<file path="src/rtl/core_fetch.sv">
// Instruction fetch stage for a 16-bit core.
// It requests a word from instruction memory, holds it for issue until it is consumed, and handles redirect and halt.
module core_fetch #(
    parameter logic [15:0] RESET_PC = 16'h0000
) (
    input  logic        clk,
    input  logic        rst_n,
    output logic        imem_req,
    output logic [15:0] imem_addr,
    input  logic        imem_ack,
    input  logic [15:0] imem_rdata,
    input  logic        stall,
    input  logic        redirect,
    input  logic [15:0] redirect_pc,
    input  logic        halt,
    output logic        inst_valid,
    output logic [15:0] inst,
    output logic [1:0]  op1,
    output logic [2:0]  op2,
    output logic [3:0]  op3,
    output logic [15:0] inst_pc,
    output logic        halted,
    output logic [15:0] inst_count
);

    typedef enum logic [1:0] {
        FETCH  = 2'd0,
        ISSUE  = 2'd1,
        HALTED = 2'd2
    } state_t;

    state_t      state_q, state_d;
    logic [15:0] pc_q, pc_d;
    logic [15:0] inst_q, inst_d;
    logic [15:0] inst_pc_q, inst_pc_d;
    logic [15:0] count_q, count_d;

    // A redirect outranks everything else, in both FETCH and ISSUE; halt only matters when the word is consumed.
    always_comb begin
        state_d   = state_q;
        pc_d      = pc_q;
        inst_d    = inst_q;
        inst_pc_d = inst_pc_q;
        count_d   = count_q;
        case (state_q)
            FETCH: begin
                if (redirect) begin
                    pc_d = redirect_pc;
                end else if (imem_ack) begin
                    inst_d    = imem_rdata;
                    inst_pc_d = pc_q;
                    state_d   = ISSUE;
                end
            end
            ISSUE: begin
                if (redirect) begin
                    pc_d    = redirect_pc;
                    state_d = FETCH;
                end else if (!stall) begin
                    count_d = count_q + 16'd1;
                    if (halt) begin
                        state_d = HALTED;
                    end else begin
                        pc_d    = inst_pc_q + 16'd1;
                        state_d = FETCH;
                    end
                end
            end
            HALTED: begin
                state_d = HALTED;
            end
            default: begin
                state_d = FETCH;
            end
        endcase
    end

    always_ff @(posedge clk) begin
        if (!rst_n) begin
            state_q   <= FETCH;
            pc_q      <= RESET_PC;
            inst_q    <= 16'h0000;
            inst_pc_q <= 16'h0000;
            count_q   <= 16'h0000;
        end else begin
            state_q   <= state_d;
            pc_q      <= pc_d;
            inst_q    <= inst_d;
            inst_pc_q <= inst_pc_d;
            count_q   <= count_d;
        end
    end

    // Gating with rst_n keeps the memory port and issue quiet for the whole time reset is held.
    assign imem_req   = rst_n && (state_q == FETCH);
    assign inst_valid = rst_n && (state_q == ISSUE);
    assign imem_addr  = pc_q;
    assign inst       = inst_q;
    assign op1        = inst_q[15:14];
    assign op2        = inst_q[13:11];
    assign op3        = inst_q[7:4];
    assign inst_pc    = inst_pc_q;
    assign halted     = (state_q == HALTED);
    assign inst_count = count_q;

endmodule

</file>
<file path="config.mk">
export PLATFORM = ihp-sg13g2
export DESIGN_NAME = core_fetch
export DESIGN_NICKNAME = d
export VERILOG_FILES = /design/src/rtl/core_fetch.sv
export SDC_FILE = /design/constraint.sdc
export NUM_CORES = 1
export LEC_CHECK = 0
export BUFFER_PORTS_ARGS = -buffer_cell sg13g2_buf_4
export CAP_MARGIN = 20
export CORE_ASPECT_RATIO = 1.4
export CORE_MARGIN = 20
export CORE_UTILIZATION = 40
export CTS_CLUSTER_DIAMETER = 80
export DETAILED_ROUTE_END_ITERATION = 10
export HOLD_SLACK_MARGIN = 0.02
export PLACE_DENSITY = 0.64
export SLEW_MARGIN = 5
export SYNTH_ARGS = -nofsm -noshare
export SYNTH_HDL_FRONTEND = slang
export SYNTH_SLANG_ARGS = --single-unit
</file>
<file path="constraint.sdc">
create_clock -name clk -period 1.25 [get_ports clk]
set_clock_uncertainty 0.1 [all_clocks]
set_input_delay 0 -clock clk [delete_from_list [all_inputs] [get_ports clk]]
set_output_delay 0 -clock clk [all_outputs]
set_load 0.02 [all_outputs]
</file>
<file path="ihp-sg13g2_excerpts/config.mk">
# Some lines of ihp-sg13g2/config.mk
# The design's config.mk overrides what is set with ?=.
export DONT_USE_CELLS += \
sg13g2_lgcp_1 \
sg13g2_sighold \
sg13g2_slgcp_1 \
sg13g2_dfrbp_2
export CORE_MARGIN ?= 17.5
export PLACE_DENSITY ?= 0.65
export MIN_ROUTING_LAYER    ?= Metal2
export MAX_ROUTING_LAYER    ?= Metal5
</file>
<file path="ihp-sg13g2_excerpts/tech.lef">
# Some lines of ihp-sg13g2/lef/sg13g2_tech.lef
LAYER Metal2
  TYPE ROUTING ;
  DIRECTION VERTICAL ;
  PITCH 0.48 ;
  WIDTH 0.20 ;
END Metal2
LAYER Metal3
  TYPE ROUTING ;
  DIRECTION HORIZONTAL ;
  PITCH 0.42 ;
  WIDTH 0.20 ;
END Metal3
LAYER Metal4
  TYPE ROUTING ;
  DIRECTION VERTICAL ;
  PITCH 0.48 ;
  WIDTH 0.20 ;
END Metal4
LAYER Metal5
  TYPE ROUTING ;
  DIRECTION HORIZONTAL ;
  PITCH 0.42 ;
  WIDTH 0.20 ;
END Metal5
# Some lines of ihp-sg13g2/lef/sg13g2_stdcell.lef
SITE CoreSite
  CLASS CORE ;
  SIZE 0.48 BY 3.78 ;
END CoreSite
</file>
<file path="ihp-sg13g2_excerpts/setRC.tcl">
# Some lines of ihp-sg13g2/setRC.tcl
# Resistance in kohm and capacitance in pF, per um of wire. Final timing uses extracted values instead.
set_layer_rc -layer Metal2 -resistance 2.53519E-03 -capacitance 1.69121E-04
set_layer_rc -layer Metal3 -resistance 1.54329E-03 -capacitance 1.82832E-04
set_layer_rc -layer Metal4 -resistance 6.31424E-04 -capacitance 1.66454E-04
set_layer_rc -layer Metal5 -resistance 6.84051E-04 -capacitance 8.57431E-05
set_wire_rc -signal -resistance 2.07259E-03 -capacitance 1.73072E-04
set_wire_rc -clock -resistance 2.48603E-03 -capacitance 1.44812E-04
</file>
<file path="ihp-sg13g2_excerpts/cells.lib">
/* An excerpt, not the whole library; the values are those that the flow read. Cells: for some kinds
   of gate, the type with the most total area after synthesis of run 1. It also covers part of the
   worst setup path after layout of run 1. Some of that path's arcs have their delay table, with
   only the index points near the path's slews and loads. Of an arc's conditions, only those that
   set its delay on the path are kept. Everything else is left out. */
/* ihp-sg13g2/lib/sg13g2_stdcell_typ_1p20V_25C.lib */
library (sg13g2_stdcell_typ_1p20V_25C) {
  delay_model : table_lookup;
  capacitive_load_unit (1,pf);
  leakage_power_unit : "1pW";
  time_unit : "1ns";
  voltage_unit : "1V";
  input_threshold_pct_fall : 50;
  input_threshold_pct_rise : 50;
  nom_temperature : 25;
  nom_voltage : 1.2;
  output_threshold_pct_fall : 50;
  output_threshold_pct_rise : 50;
  slew_lower_threshold_pct_fall : 20;
  slew_lower_threshold_pct_rise : 20;
  slew_upper_threshold_pct_fall : 80;
  slew_upper_threshold_pct_rise : 80;
  operating_conditions (sg13g2_stdcell_typ_1p20V_25C) {
    process : 1;
    temperature : 25;
    voltage : 1.2;
  }
  lu_table_template (TIMING_DELAY_7x7ds1) {
    variable_1 : input_net_transition;
    variable_2 : total_output_net_capacitance;
  }
  cell (sg13g2_and2_1) {
    area : 9.072;
    cell_leakage_power : 137.61;
    pin (X) {
      direction : "output";
      function : "(A*B)";
    }
    pin (A) {
      direction : "input";
      capacitance : 0.00254256;
    }
    pin (B) {
      direction : "input";
      capacitance : 0.00253612;
    }
  }
  cell (sg13g2_buf_1) {
    area : 7.2576;
    pin (X) {
      direction : "output";
      function : "A";
      timing () {
        related_pin : "A";
        timing_sense : positive_unate;
        timing_type : combinational;
        cell_fall (TIMING_DELAY_7x7ds1) {
          index_1 ("0.0966, 0.174, 0.3294");
          index_2 ("0.001, 0.0234");
          values ( \
            "0.0854813, 0.142136", \
            "0.105421, 0.163464", \
            "0.132725, 0.194589" \
          );
        }
      }
    }
    pin (A) {
      direction : "input";
      capacitance : 0.00226339;
    }
  }
  cell (sg13g2_dfrbpq_1) {
    area : 48.9888;
    cell_leakage_power : 510.516;
    pin (Q) {
      direction : "output";
      function : "IQ";
      timing () {
        related_pin : "CLK";
        timing_sense : non_unate;
        timing_type : rising_edge;
        cell_rise (TIMING_DELAY_7x7ds1) {
          index_1 ("0.0186, 0.0966");
          index_2 ("0.001, 0.0234");
          values ( \
            "0.156312, 0.221556", \
            "0.193883, 0.259702" \
          );
        }
      }
    }
    pin (CLK) {
      direction : "input";
      capacitance : 0.00276968;
    }
    pin (D) {
      direction : "input";
      capacitance : 0.00141962;
    }
    pin (RESET_B) {
      direction : "input";
      capacitance : 0.00508666;
    }
    ff (IQ,IQN) {
      clear : "RESET_B'";
      clocked_on : "CLK";
      next_state : "D";
    }
  }
  cell (sg13g2_mux2_1) {
    area : 18.144;
    cell_leakage_power : 246.339;
    pin (X) {
      direction : "output";
      function : "(!S*A0)+(S*A1)";
    }
    pin (A0) {
      direction : "input";
      capacitance : 0.00278055;
    }
    pin (A1) {
      direction : "input";
      capacitance : 0.00288461;
    }
    pin (S) {
      direction : "input";
      capacitance : 0.00505031;
    }
  }
  cell (sg13g2_nand3_1) {
    area : 9.072;
    pin (Y) {
      direction : "output";
      function : "!(A*B*C)";
      timing () {
        related_pin : "A";
        timing_sense : negative_unate;
        timing_type : combinational;
        cell_fall (TIMING_DELAY_7x7ds1) {
          index_1 ("0.0186, 0.0966");
          index_2 ("0.001, 0.0234");
          values ( \
            "0.0439296, 0.180243", \
            "0.0694206, 0.217081" \
          );
        }
      }
    }
    pin (A) {
      direction : "input";
      capacitance : 0.00287977;
    }
    pin (B) {
      direction : "input";
      capacitance : 0.00300949;
    }
    pin (C) {
      direction : "input";
      capacitance : 0.00297917;
    }
  }
  cell (sg13g2_nor2_1) {
    area : 7.2576;
    cell_leakage_power : 82.9235;
    pin (Y) {
      direction : "output";
      function : "!(A+B)";
      timing () {
        related_pin : "B";
        timing_sense : negative_unate;
        timing_type : combinational;
        cell_fall (TIMING_DELAY_7x7ds1) {
          index_1 ("0.0186, 0.0966, 0.174");
          index_2 ("0.001, 0.0234, 0.039");
          values ( \
            "0.0219387, 0.0737406, 0.108211", \
            "0.0431965, 0.119781, 0.157191", \
            "0.0545436, 0.154157, 0.198188" \
          );
        }
      }
    }
    pin (A) {
      direction : "input";
      capacitance : 0.00304068;
    }
    pin (B) {
      direction : "input";
      capacitance : 0.00291906;
    }
  }
  cell (sg13g2_nor3_1) {
    area : 9.072;
    pin (Y) {
      direction : "output";
      function : "!(A+B+C)";
      timing () {
        related_pin : "B";
        timing_sense : negative_unate;
        timing_type : combinational;
        cell_rise (TIMING_DELAY_7x7ds1) {
          index_1 ("0.0186, 0.0966, 0.174");
          index_2 ("0.001, 0.0234");
          values ( \
            "0.0713288, 0.270165", \
            "0.0964829, 0.298894", \
            "0.112423, 0.325133" \
          );
        }
      }
    }
    pin (A) {
      direction : "input";
      capacitance : 0.00301098;
    }
    pin (B) {
      direction : "input";
      capacitance : 0.00302226;
    }
    pin (C) {
      direction : "input";
      capacitance : 0.00289876;
    }
  }
  cell (sg13g2_or4_1) {
    area : 14.5152;
    pin (X) {
      direction : "output";
      function : "(A+B+C+D)";
      timing () {
        related_pin : "B";
        timing_sense : positive_unate;
        timing_type : combinational;
        cell_fall (TIMING_DELAY_7x7ds1) {
          index_1 ("0.0186, 0.0966, 0.174, 0.3294");
          index_2 ("0.0234, 0.039, 0.0648");
          values ( \
            "0.268258, 0.309495, 0.371542", \
            "0.294941, 0.336359, 0.39829", \
            "0.315357, 0.35701, 0.419156", \
            "0.349032, 0.391333, 0.45422" \
          );
        }
      }
    }
    pin (A) {
      direction : "input";
      capacitance : 0.00258785;
    }
    pin (B) {
      direction : "input";
      capacitance : 0.00249715;
    }
    pin (C) {
      direction : "input";
      capacitance : 0.00246439;
    }
    pin (D) {
      direction : "input";
      capacitance : 0.00238229;
    }
  }
  cell (sg13g2_xnor2_1) {
    area : 14.5152;
    cell_leakage_power : 194.767;
    pin (Y) {
      direction : "output";
      function : "!(A^B)";
      timing () {
        related_pin : "B";
        timing_sense : positive_unate;
        timing_type : combinational;
        when : "A";
        cell_rise (TIMING_DELAY_7x7ds1) {
          index_1 ("0.0186, 0.0966, 0.174");
          index_2 ("0.001, 0.0234, 0.039");
          values ( \
            "0.0680719, 0.134896, 0.177704", \
            "0.100331, 0.168662, 0.211868", \
            "0.121679, 0.190904, 0.234317" \
          );
        }
      }
    }
    pin (A) {
      direction : "input";
      capacitance : 0.00562179;
    }
    pin (B) {
      direction : "input";
      capacitance : 0.00508831;
    }
  }
}
</file>
* The excerpt's cells in the synthesized netlist of run 1
** Cells by type
- dfrbpq_1 :: count 66, total area 3233.3 µm²
- mux2_1 :: count 32, total area 580.6 µm²
- and2_1 :: count 33, total area 299.4 µm²
- nor2_1 :: count 37, total area 268.5 µm²
- xnor2_1 :: count 16, total area 232.2 µm²
- nand3_1 :: count 14, total area 127.0 µm²
- buf_1 :: count 17, total area 123.4 µm²
- nor3_1 :: count 10, total area 90.7 µm²
- or4_1 :: count 1, total area 14.5 µm²
- types not in the excerpt (21) :: count 122, total area 1226.5 µm²
- all cells :: count 348, total area 6196.2 µm²

* Worst setup path after layout of run 1, arc by arc
With extracted wires. A load is pins plus wire; the timer also models wire resistance, so a delay can differ from the table's value at that load.
** Launch
- Path type :: reg-to-reg
- Clock arrival at the launching flip-flop :: 0.2928 ns
** Arc by arc
- dfrbpq_1 :: pins CLK->Q, edge in and out rise->rise, wire delay to the input 0.0000 ns, slew at the input 0.0266 ns, fanout 3, load 0.0161 pF, cell delay 0.2042 ns, output arrival 0.4970 ns
- nand3_1 :: pins A->Y, edge in and out rise->fall, wire delay to the input 0.0001 ns, slew at the input 0.0734 ns, fanout 2, load 0.0122 pF, cell delay 0.1336 ns, output arrival 0.6306 ns
- or4_1 :: pins B->X, edge in and out fall->fall, wire delay to the input 0.0001 ns, slew at the input 0.1249 ns, fanout 5, load 0.0236 pF, cell delay 0.3027 ns, output arrival 0.9334 ns
- buf_1 :: pins A->X, edge in and out fall->fall, wire delay to the input 0.0005 ns, slew at the input 0.1050 ns, fanout 1, load 0.0042 pF, cell delay 0.0958 ns, output arrival 1.0298 ns
- nor3_1 :: pins B->Y, edge in and out fall->rise, wire delay to the input 0.0000 ns, slew at the input 0.0258 ns, fanout 1, load 0.0056 pF, cell delay 0.1141 ns, output arrival 1.1439 ns
- xnor2_1 :: pins B->Y, edge in and out rise->rise, wire delay to the input 0.0000 ns, slew at the input 0.1239 ns, fanout 1, load 0.0046 pF, cell delay 0.1188 ns, output arrival 1.2627 ns
- nor2_1 :: pins B->Y, edge in and out rise->fall, wire delay to the input 0.0000 ns, slew at the input 0.0825 ns, fanout 1, load 0.0023 pF, cell delay 0.0435 ns, output arrival 1.3063 ns
** End of the path
- Arrival :: 1.3063 ns
- Data required time :: 1.3270 ns
- Slack :: 0.0207 ns

==> summary by stage, run 1 <==
Outcome
The flow ran to the end, but the final reports show violations. The checks that failed: max-fanout violations.

Critical path
The reg2reg setup slack is 0.02 ns. In this design, the largest share of critical-path delay is due to simple AND/OR/NAND/NOR gates. The longest individual stage delay on the worst path is 0.30 ns. The destination of the worst register-to-register timing path is inst_count[12]. The worst setup path is of the reg2reg kind. The category of the worst setup path capture point is a flop. The largest fanout of any net on the critical path is 5. The launching instance or port of the critical path is inst_count[4]. The type of element launching the critical path is a flop. The number of buffers and inverters on the critical path is 1. The arrival time of data at the critical path endpoint is around 1.3 ns.

The depth of the worst register-to-register path is 6. Walking the worst path, the cells encountered are nand3_1, or4_1, buf_1, nor3_1, xnor2_1, nor2_1. In this run the critical register-to-register path is launched from inst_count[4].

The required time at the endpoint of the critical path is between 1 and 1.5 ns. The slowest stage of the critical path is the sg13g2_or4_1 cell.

Clock tree
CTS built an H-tree with a depth of 4. The maximum buffer depth of the clock tree is 2. The cell at the root of the clock tree is sg13g2_buf_8. The clock transition at the registers of the reported paths is 0.03 ns. The clock tree from TritonCTS is done. Buffers inserted during clock tree synthesis total 17.

The TritonCTS sink count is 66. Clock latency on the worst-skew pair, taken at its later pin, is 0.29 ns.

Global route
The initial antenna violation count is 0. The total overflow reported by the global router is 0. The number of global-route vias before repair is between 3000 and 4000. The maximum number of pins on one net before global-route repair is 17. Across every metal layer, demand over resource in global routing totals 0.07520.

The wire length of the first global-routing pass is 22.41 mm.

Finish
The final cell area excluding filler cells is about 10000 um2. Leaving out fill and tap cells, the most frequent cell in the layout is sg13g2_buf_4. The area overhead of the layout relative to synthesis is 61.38%.

Of the cells placed in the final design, the portion with a size suffix greater than 1 is 0.2468. For this run, the post-layout net count is between 600 and 700. The top cell types in the final layout, fill and taps aside, are sg13g2_buf_4, sg13g2_tiehi, sg13g2_dfrbpq_1, sg13g2_buf_1. The number of antenna repair diodes is 0.

The utilization after layout is 0.6653.

STA
The total count of max-transition violations in the final report is 0. Setup violations remaining at the end of the flow were counted as 0. The number of hold-slack violations in the final timing report was 0. The headroom to the max-slew limit is 0.9163. After layout, the minimum clock period comes to 1.229 ns.

For the pin with the worst max-slew slack, the measured transition is 0.2098 ns. Setup repair after global routing could not meet its margin everywhere. The max-fanout violation count is 1.

The sum of negative setup slack is 0 ns. The final period utilization is 0.9834. Timing would allow up to 813.5 MHz. The final hold slack is 0.05688 ns.

Floorplan
The placeable core region is 15030 um2. Measured along the y axis, the die boundary spans 187.3 um. Pin placement for this block handled 114 I/O pins.

The die span in x is 145.2 um. The die covers 27190 um2. During tapcell insertion the tool placed 0 well taps. The starting density of the core is 0.4122. The count of standard-cell rows is 38.

Detailed routing
The count of nets left with antenna violations once routing finished came out at 0. The total iterations of the first detailed-routing run is 4. The number of DRC violations after detailed-routing iteration 0 is 123.

The routed wire length is about 15 mm. Dividing the detail-routed wire length by the instance count gives 23.53 um. The number of vias per cell after detailed routing is about 4.8. The count of unresolved DRC violations after routing is 0.

The final route contains 3020 vias.

Logic synthesis
The synthesized design contains 66 register bits. For this run, the number of Yosys warnings is 1. Summing every instance area after synthesis gives 6196 um2.

Counting distinct cell types in the post-synthesis netlist gives 30. Synthesis produced 348 cells. The part of the Yosys area used for sequential elements is 0.5218. Dividing the synthesized area by the synthesized cell count gives about 18 um2.

Power and ir drop
Power comes to 6.244 mW. The leakage power figure is roughly 400 nW. The worst-case IR drop observed on VDD is 9609 uV. Power spread over the standard cell area amounts to around 620 nW/um2.

Placed design
The congestion estimate from routability-driven global placement came to around 0.58. The count of buffers added on input and output ports is 113. The wire-length estimate of the detail-placed layout is 11.61 mm. The cell area after placement is between 8000 and 9000 um2.

Min path
In this run the most critical hold path is launched from imem_ack. The depth of the worst hold-timing path is 5. The worst hold path terminates at state_q[0]. The class of the most critical hold timing path is in2reg.

Job
The tool flagged a number of max-cap violations equal to 0.
cells in the mapped netlist:
cell type	instances	area, um2
sg13g2_nand4_1	7	76.20
sg13g2_nor4_2	2	43.55
sg13g2_tiehi	1	7.258
sg13g2_or2_1	8	72.58
sg13g2_a221oi_1	2	29.03
sg13g2_nor3_1	10	90.72
sg13g2_xor2_1	14	203.2
sg13g2_nand2_1	19	137.9
sg13g2_nand3b_1	4	50.80
sg13g2_and2_1	33	299.4
sg13g2_mux2_2	1	19.96
sg13g2_nor4_1	4	43.55
sg13g2_a21o_1	3	38.10
sg13g2_buf_1	17	123.4
sg13g2_nand3_1	14	127.0
sg13g2_mux2_1	32	580.6
sg13g2_xnor2_1	16	232.2
sg13g2_buf_4	2	29.03
sg13g2_nand2b_1	2	18.14
sg13g2_inv_1	10	54.43
sg13g2_a21oi_1	13	117.9
sg13g2_nand2_2	1	10.89
sg13g2_dfrbpq_1	66	3233
sg13g2_nor2_1	37	268.5
sg13g2_nor2b_1	1	9.072
sg13g2_buf_2	8	72.58
sg13g2_o21ai_1	18	163.3
sg13g2_or4_1	1	14.52
sg13g2_and4_1	1	14.52
sg13g2_nand2b_2	1	14.52
report_power, final:
group	internal (mW)	switching (mW)	total, mW
Sequential	2.95	0.0379	2.99
Clock	1.94	0.759	2.70
Combinational	0.309	0.240	0.548
Total	5.21	1.04	6.24
worst min-delay path: cells and delay by family:
family	cells	cell delay [ns]
compound gates	1	0.07
buf+inv	3	0.30
simple gates	1	0.04
flip-flops by register name, summed over array words and instances (netlist names):
name        count
imem_addr      16
inst           16
inst_count     16
inst_pc        16
state_q         2
per-layer routing:
layer / vias to the layer above / wire length (um) / track usage
Metal2: 1287 / 8454 / 0.2025
Metal4: 0 / 223 / 0
Metal5: - / 0 / 0
Metal1: 1700 / - / -
Metal3: 33 / 6007 / 0.1092
area by class of cell:
cell class | count | area [um2]
tie | 66 | 479.0
clock buffer | 17 | 749.3
clock inverter | 14 | 76.20
sequential | 66 | 3241
fill | 761 | 5031
multi-input combinational | 244 | 2693
inverter | 10 | 54.43
timing repair buffer | 207 | 2707
kinds of logic after synthesis:
| logic type | Yosys count | share of synthesized area |
|---|---|---|
| xor+xnor | 30 | 0.07028 |
| buf+inv | 37 | 0.04510 |
| flops | 66 | 0.5218 |
| other cells | 1 | 0.001171 |
| mux | 33 | 0.09693 |
| compound gates | 36 | 0.05622 |
| simple gates | 145 | 0.2085 |
how the worst max path moves through the flow:
stage | slack (ns) | end | cells after the start
2_1_floorplan | 0.003 | imem_addr[14] | 6
3_3_place_gp | 0.03 | imem_addr[9] | 6
3_5_place_dp | 0.003 | imem_addr[14] | 5
4_1_cts | 0.008 | imem_addr[14] | 5
5_1_grt | -0.05 | inst_count[12] | 6
6_report | 0.02 | inst_count[12] | 6
metrics by stage:
stage	std cells	worst slack, ns
after detailed placement	549	0.002902
after floorplan	413	0.002785
after global routing	624	-0.04608
after CTS	616	0.007638
final	624	0.02073
after global placement	549	0.03054
timing repair:
item	in CTS	in global routing
hold buffers	36	0
gates resized for setup	0	5
setup buffers	0	8
endpoints found under the hold margin	46	0
endpoints found under the setup margin	0	16
No activity file was read; power rests on OpenSTA's default activity.
==> run 2: changes to the inputs <==
- CORE_UTILIZATION: 40 -> 47
- PLACE_DENSITY: 0.64 -> 0.74
==> run 2 against run 1 <==
The flow still finishes with violations (max-fanout violations). Maximum frequency decreased by 0.23%. Non-clock buffer count decreased by 9. Via count increased by 0.70%. Cell count decreased by 1.4%. Global-route usage increased by 0.87 points. Largest power group unchanged. Count of clock-buffer cells in the layout unchanged.
==> summary by stage, run 2 (synthesized netlist as in run 1, its figures left out) <==
Critical path
The worst setup path is of the reg2reg kind. The category of the worst setup path capture point is a flop. Setup slack on the worst reg-to-reg path comes out at 0.02 ns. At the worst endpoint, the arrival time is 1.34 ns. The type of element launching the critical path is a flop. The number of cells on the worst reg-to-reg path is 5. The largest fanout of any net on the critical path is 5.

In this run the critical register-to-register path is launched from inst_count[0]. STA puts the critical path data required time at approximately 1.4 ns. The destination of the worst register-to-register timing path is inst_count[8].

Detailed routing
The routed wire length is ~14 mm. Summed over all nets, wire length on Metal4 after detailed routing comes to 224 um. The number of vias after detailed routing is 3041.

The number of DRC violations after detailed-routing iteration 0 is 157. The Metal2 routed wirelength after detailed routing is roughly 8.2 mm. The detail route stage leaves a number of antenna-violating nets equal to 0. After detailed routing, the average wire length per cell comes to 23.30 um. Using the TritonRoute via totals, the vias-per-cell ratio works out to 4.945. The count of unresolved DRC violations after routing is 0. The total iterations of the first detailed-routing run is 4.

The routed length on Metal3 is 5.881 mm.

STA
The max-fanout violation count came to 1. The number of hold-slack violations in the final timing report is 0. The worst path in the final design needs a cycle of ~1.2 ns, including I/O delays and setup. The maximum frequency from static timing analysis is 811.6 MHz. The final period utilization is 0.9857. The slew at the pin closest to its max-slew limit is 0.2574 ns. The total count of max-transition violations in the final report was 0. Setup violations remaining at the end of the flow were counted as 0.

The final hold slack is 0.02952 ns. Measured against its own limit, the worst slew margin works out to 0.8974. Setup repair after global routing could not meet its margin everywhere.

Power and ir drop
Summing internal, switching and leakage power gives 5.131 mW. IR analysis of the VDD net gives a maximum drop of 7368 uV. The leakage power figure is between 200 and 300 nW. The cell area power density is about 530 nW/um2.

Global route
The initial antenna violation count is 0. Metal2 is the most crowded layer. For this run the aggregate overflow at the end of global routing stands at 0. In the global route stage, Metal2 resource usage came out at 0.2301.

In the global route stage, Metal3 resource usage came out at 0.1205. The number of global-route vias before repair is 3135. The first global-routing pass estimated 22.28 mm of wire.

The overall track demand over capacity in global routing is 0.08393. The global routing Metal4 resource utilization is 0. Entering global routing, the biggest net connects 17 pins.

Floorplan
The placeable core region is 12760 um2. The starting density of the core is 0.4854. The number of well-tap cells placed is 0. The floorplan step defined a die boundary enclosing 24100 um2. The floorplan step set the die height to 175.9 um. The die span in x is approximately 140 um.

In this run the count of I/O pins placed on the die edge is 114. The count of standard-cell rows is 35.

Finish
In the layout the commonest cells are sg13g2_buf_4, sg13g2_tiehi, sg13g2_dfrbpq_1, sg13g2_dlygate4sd3_1, sg13g2_buf_1. Counting the fill cells in the layout gives 581. The library cell used most frequently in the layout, excluding fill and tap cells, is sg13g2_buf_4. The share of layout cells above drive strength 1 is 0.2569. The final net count is 641.

Relative to the synthesized area, the layout overhead comes to 54.79%. The repair_antennas step left the layout with diodes totalling 0.

Clock tree
The number of buffers added by the clock tree synthesis step is 17. The H-tree depth is 4. Clock-pin slew was measured on the worst setup and hold paths at 0.03 ns. The clock tree from TritonCTS is done. The TritonCTS sink count is 66. The maximum buffer depth of the clock tree is 2. The cell at the root of the clock tree is sg13g2_buf_4. Clock latency on the worst-skew pair, taken at its later pin, is 0.33 ns.

Min path
Along the worst hold path, the cell count comes to 5. The tightest min-delay check is of the in2reg type. The worst hold path endpoint is inst[4]. The hold path startpoint is imem_ack.

Placed design
Detailed placement ended at an HPWL of 11.12 mm. The congestion estimate from routability-driven global placement came to 0.5823. The count of buffers added on input and output ports is 113.

Outcome
The run finished, with violations left. The final reports fail on max-fanout violations.

Job
The max-cap check violation count is 0.
## run 2: how the worst max path moves through the flow
| stage | startpoint | end | slack, ns | depth (start not counted) |
|---|---|---|---|---|
| after global placement | inst_pc[3] | imem_addr[9] | 0.06 | 6 |
| after CTS | state_q[1] | inst_count[13] | 0.003 | 5 |
| final | inst_count[0] | inst_count[8] | 0.02 | 5 |
| after global routing | inst_pc[3] | imem_addr[9] | -0.04 | 6 |
| after floorplan | inst_pc[2] | imem_addr[14] | 0.003 | 6 |
| after detailed placement | state_q[1] | imem_addr[1] | 0.01 | 6 |
## run 2: stage by stage
stage          worst slack [ns]  cells  TNS (ns)  utilization  instance area [um2]
2_1_floorplan          0.002785    413         0            -                 6675
3_3_place_gp            0.05558    546         0       0.6633                 8466
3_5_place_dp           0.009713    546         0       0.6633                 8466
4_1_cts                0.002944    613         0       0.7464                 9527
5_1_grt                -0.04458    615   -0.1606       0.7514                 9591
6_report                0.01787    615         0       0.7514                 9591
## run 2: cell type report
class	count	area, um2	area share
Clock buffer	17	391.9	0.04086
Clock inverter	14	76.20	0.007946
Inverter	10	54.43	0.005675
Multi-Input combinational cell	244	2714	0.2830
Sequential cell	66	3241	0.3379
Tie cell	66	479.0	0.04994
Timing Repair Buffer	198	2635	0.2747
## run 2: timing repair
action,in CTS,in global routing
gates resized for setup,1,8
hold endpoints to repair,60,0
setup endpoints to repair,1,35
setup buffers,0,2
pin swaps,0,5
hold buffers,36,0
## run 2: where the power goes
group	internal [mW]	switching (mW)	total (mW)
clock network	0.997	0.605	1.60
registers	2.95	0.0378	2.99
logic	0.305	0.236	0.542
## run 2: routing by layer
metal | part of all wire | vias to the layer above
Metal5 | 0 | -
Metal4 | 0.016 | 0
Metal3 | 0.41 | 41
Metal2 | 0.57 | 1317
Metal1 | - | 1683
## run 2: critical path, stage by stage (launching register included)
cell	delay, ns
sg13g2_dfrbpq_1	0.18
sg13g2_nand3b_1	0.16
sg13g2_nor4_2	0.27
sg13g2_nand4_1	0.21
sg13g2_xor2_1	0.13
sg13g2_nor2_1	0.06
==> run 3: changes to the inputs <==
- ABC_AREA: not set -> 1
- PLACE_DENSITY: 0.74 -> 0.75
==> run 3 against run 2 <==
The flow finishes with violations (max-fanout violations, negative setup slack). Power rose by 3.9%. Count of clock-buffer cells in the layout is 1 higher. Worst setup slack worse by 0.24 ns. Synthesized area fell by 4.4%. Non-clock buffer count increased by 44. Cell count grew 14%. Critical path type unchanged. Critical endpoint is now inst_count[12]. Largest cell class unchanged.
==> summary by stage, run 3 <==
Outcome
The flow ran to the end, but the final reports show violations. The final reports fail on max-fanout violations, negative setup slack.

Power and ir drop
The leakage power figure is 233.2 nW. For this design the ratio of total power to cell area is 544.8 nW/um2. IR analysis of the VDD net gives a maximum drop of about 5300 uV.

Finish
The number of filler cells placed in the layout is 507. The top cell types in the final layout, fill and taps aside, are sg13g2_buf_4, sg13g2_buf_1, sg13g2_inv_1, sg13g2_tiehi, sg13g2_a21oi_1. Compared with the post-synthesis result, the final layout area differs by 65.19%. The number of antenna repair diodes is 0. The library cell used most frequently in the layout, excluding fill and tap cells, is sg13g2_buf_4. The final cell area excluding filler cells is ~9800 um2.

The area of the multi-input gates is 2221 um2. The final net count is 728. The utilization after layout is 0.8055. Registers take ~3300 um2. The finished layout holds 703 standard cells, fillers aside. Of the cells placed in the final design, the portion with a size suffix greater than 1 is 0.2731.

Detailed routing
Detailed routing inserted a total of 3436 vias. For this block, the routed nets add up to 14.99 mm of wire. The antenna violation net count after detailed routing is 0. The count of unresolved DRC violations after routing is 0.

The number of DRC violations after detailed-routing iteration 0 is 180. The wire length per cell after detailed routing is ~21 um. For this run, the detailed router's first-pass iteration total came to 4. After detailed routing, the number of vias per cell comes to 4.888.

Min path
The worst hold path was traced through 4 stages. The worst hold path endpoint is inst[8]. The path class of the tightest hold or removal check is in2reg.

The worst hold path begins at rst_n.

Floorplan
The height of the die is 172.9 um. The count of standard-cell rows is 34. In this run the count of I/O pins placed on the die edge is 114. The initial utilization of the core area, before any placement, comes to 0.4876. The die span in x is about 130 um. For this floorplan the total number of well-tap instances is 0.

The floorplan step defined a core boundary enclosing between 10000 and 15000 um2. The full die area is 23320 um2.

STA
Of the available clock period, the critical path in the final layout requires 1.175. Counting I/O delays and the setup requirement, the final critical path takes ~1.5 ns. The worst pin sits at a relative slew slack of 0.9192. Static timing analysis puts the maximum clock frequency at just under 700 MHz. The total count of max-transition violations in the final report was 0. The post-layout worst setup margin is -0.2190 ns. Setup violations remaining at the end of the flow were counted as 17.

The max-fanout violation count was 1. The slew at the pin closest to its max-slew limit is 0.2025 ns. Setup repair after global routing could not meet its margin everywhere. The number of hold-slack violations in the final timing report is 0. The final hold slack is 0.1421 ns.

Global route
The maximum number of pins on one net before global-route repair is 17. For this run the aggregate overflow at the end of global routing stands at 0. For this run, global-route usage on Metal4 was measured as 0.001958. The initial antenna violation count is 0. The number of global-route vias before repair is 3391. The routing usage on Metal2 is 0.2646. The overall track demand over capacity in global routing is 0.09004.

The global routing Metal3 resource utilization is 0.1104. The first global-routing pass estimated 23.09 mm of wire. The global routing stage identified its most utilized layer as Metal2.

Critical path
The destination of the worst register-to-register timing path is inst_count[12]. The launching instance or port of the critical path is state_q[0]. The setup path with the least slack is of type reg2reg. The setup check on the worst reg-to-reg path leaves a slack of -0.22 ns. The required time at the endpoint of the critical path is 1.35 ns. The arrival time of data at the critical path endpoint is between 1.5 and 2 ns. The launching point of the worst reg2reg path is state_q[0]. The depth of the worst register-to-register path is 16. The worst setup path is launched from a flop. Along the worst path, the maximum fanout reaches 3.

STA classifies the critical path endpoint as a flop.

Logic synthesis
The part of the Yosys area used for sequential elements is 0.5456. The post-synthesis share of cell area spent on and, or, nand and nor gates is 0.1607. Synthesis inferred 66 register bits. By count the netlist is led by sg13g2_dfrbpq_1, sg13g2_a21oi_1, sg13g2_inv_1. In the synthesized netlist the dominant register cell turns out to be sg13g2_dfrbpq_1. The dominant combinational cell family by area after synthesis is compound AO/OA/AOI/OAI gates. By area the synthesized netlist is led by sg13g2_dfrbpq_1, sg13g2_a21oi_1, sg13g2_o21ai_1, sg13g2_inv_1, sg13g2_nand2_1.

The portion of netlist area occupied by mux cells is 0. The share of synthesized area in the top cell type comes to 0.5456. The number of distinct library cells after synthesis is 22. For this run, the number of Yosys warnings is 1. The largest total area in the synthesized netlist belongs to sg13g2_dfrbpq_1. The synthesized-area fraction occupied by xor and xnor cells is 0.01470.

A synthesized cell averages approximately 15 um2. The synthesized netlist cell count is 393. The area fraction in compound gates after synthesis is 0.1849. The most numerous cell in the Yosys netlist is sg13g2_dfrbpq_1. The cell area that synthesis handed to floorplanning was 5926 um2.

Job
Across the run, the number of max-cap violations was 0.

Placed design
In this run the tool buffered the top-level ports with 113 buffer cells. The global placer's final weighted congestion is 0.5122. The sum of net half-perimeters after detailed placement is 11.71 mm. Prior to clock tree synthesis, the placed netlist has a worst setup slack of -0.2139 ns.

Including well taps, the total number of placed cells is 623. Once placement finished, the instance area stood at approximately 8500 um2.

Clock tree
Clock latency on the worst-skew pair, taken at its later pin, is 0.33 ns. The clock tree from TritonCTS is done. The cell at the root of the clock tree is sg13g2_buf_4.

The clock transition at the registers of the reported paths is about 0.030 ns. Clock tree synthesis inserted a total of 17 buffers. The maximum buffer depth of the clock tree is 2. The TritonCTS sink count is 66. The H-tree depth is 4.
-- run 3: cell count changes in the layout (fill, tap and decap cells not counted), moves of 11 or more --
cell,delta
sg13g2_a21oi_1,+50
sg13g2_inv_1,+46
sg13g2_buf_1,+40
sg13g2_and2_1,-33
sg13g2_o21ai_1,+33
sg13g2_mux2_1,-32
sg13g2_nor2_1,-16
sg13g2_nand2_1,+15
sg13g2_xor2_1,-13
sg13g2_nor3_2,+12
sg13g2_xnor2_1,-11
-- run 3: worst max-delay path by stage --
stage                          end  slack [ns]  cells after the start
detailed placement   imem_addr[13]       -0.21                     11
global route         imem_addr[15]       -0.32                     11
floorplan            imem_addr[15]       -0.35                     11
global placement     imem_addr[15]       -0.18                     11
finish              inst_count[12]       -0.22                     16
CTS                  imem_addr[14]       -0.22                      9
-- run 3: stage by stage --
stage / total power, mW / TNS [ns]
after floorplan: 3.313 / -2.542
after global placement: 3.611 / -1.577
after detailed placement: 3.623 / -2.423
after CTS: 5.356 / -2.443
after global routing: 5.506 / -4.257
final: 5.333 / -2.217
-- run 3: cell families (layout without fill, tap and decap cells) --
family                    count (synthesis)  count (layout)
DFF                                      66              66
buffers and inverters                    91             336
xor gates and xnor gates                  6               6
other                                     1              66
AOI/OAI and AO/OA                       119             119
and+or+nand+nor                         110             110
-- run 3: worst max-delay path: stages, from the launching register on --
cell             delay [ns]
sg13g2_dfrbpq_2        0.19
sg13g2_inv_2           0.03
sg13g2_nor3_2          0.09
sg13g2_nand2_2         0.07
sg13g2_nor3_2          0.10
sg13g2_nand2_2         0.07
sg13g2_nor3_2          0.09
sg13g2_nand2_2         0.07
sg13g2_nor2b_2         0.07
sg13g2_nand2_2         0.06
sg13g2_nor2_2          0.07
sg13g2_nand2_2         0.06
sg13g2_nor2b_2         0.08
sg13g2_nand2_2         0.07
sg13g2_inv_2           0.04
sg13g2_nor2_2          0.03
sg13g2_nor3_2          0.06
-- run 3: routing by layer --
layer	up-vias	routed length [um]
Metal2	1476	9044
Metal3	82	5279
Metal1	1878	-
Metal4	0	668
Metal5	-	0
-- run 3: layout make-up --
type / count / share of cell area
inverters: 62 / 0.03559
repair buffers: 242 / 0.3077
tie cells: 66 / 0.04893
clock inverters: 14 / 0.007785
multi-input cells: 235 / 0.2269
flip-flops and latches: 66 / 0.3323
clock buffers: 18 / 0.04078
-- run 3: power breakdown --
group          total, mW  switching [mW]  internal, mW
Sequential          3.05          0.0549          2.99
Clock               1.64           0.635          1.01
Combinational      0.645           0.317         0.328
Total               5.33            1.01          4.33
-- run 3: timing repair --
| action | in CTS | in global routing |
|---|---|---|
| setup buffers | 27 | 2 |
| pin swaps | 9 | 9 |
| cloned | 0 | 0 |
| resized for setup | 19 | 8 |
| endpoints found under the hold margin | 43 | 0 |
| hold buffers | 38 | 0 |
| setup endpoints to repair | 25 | 41 |
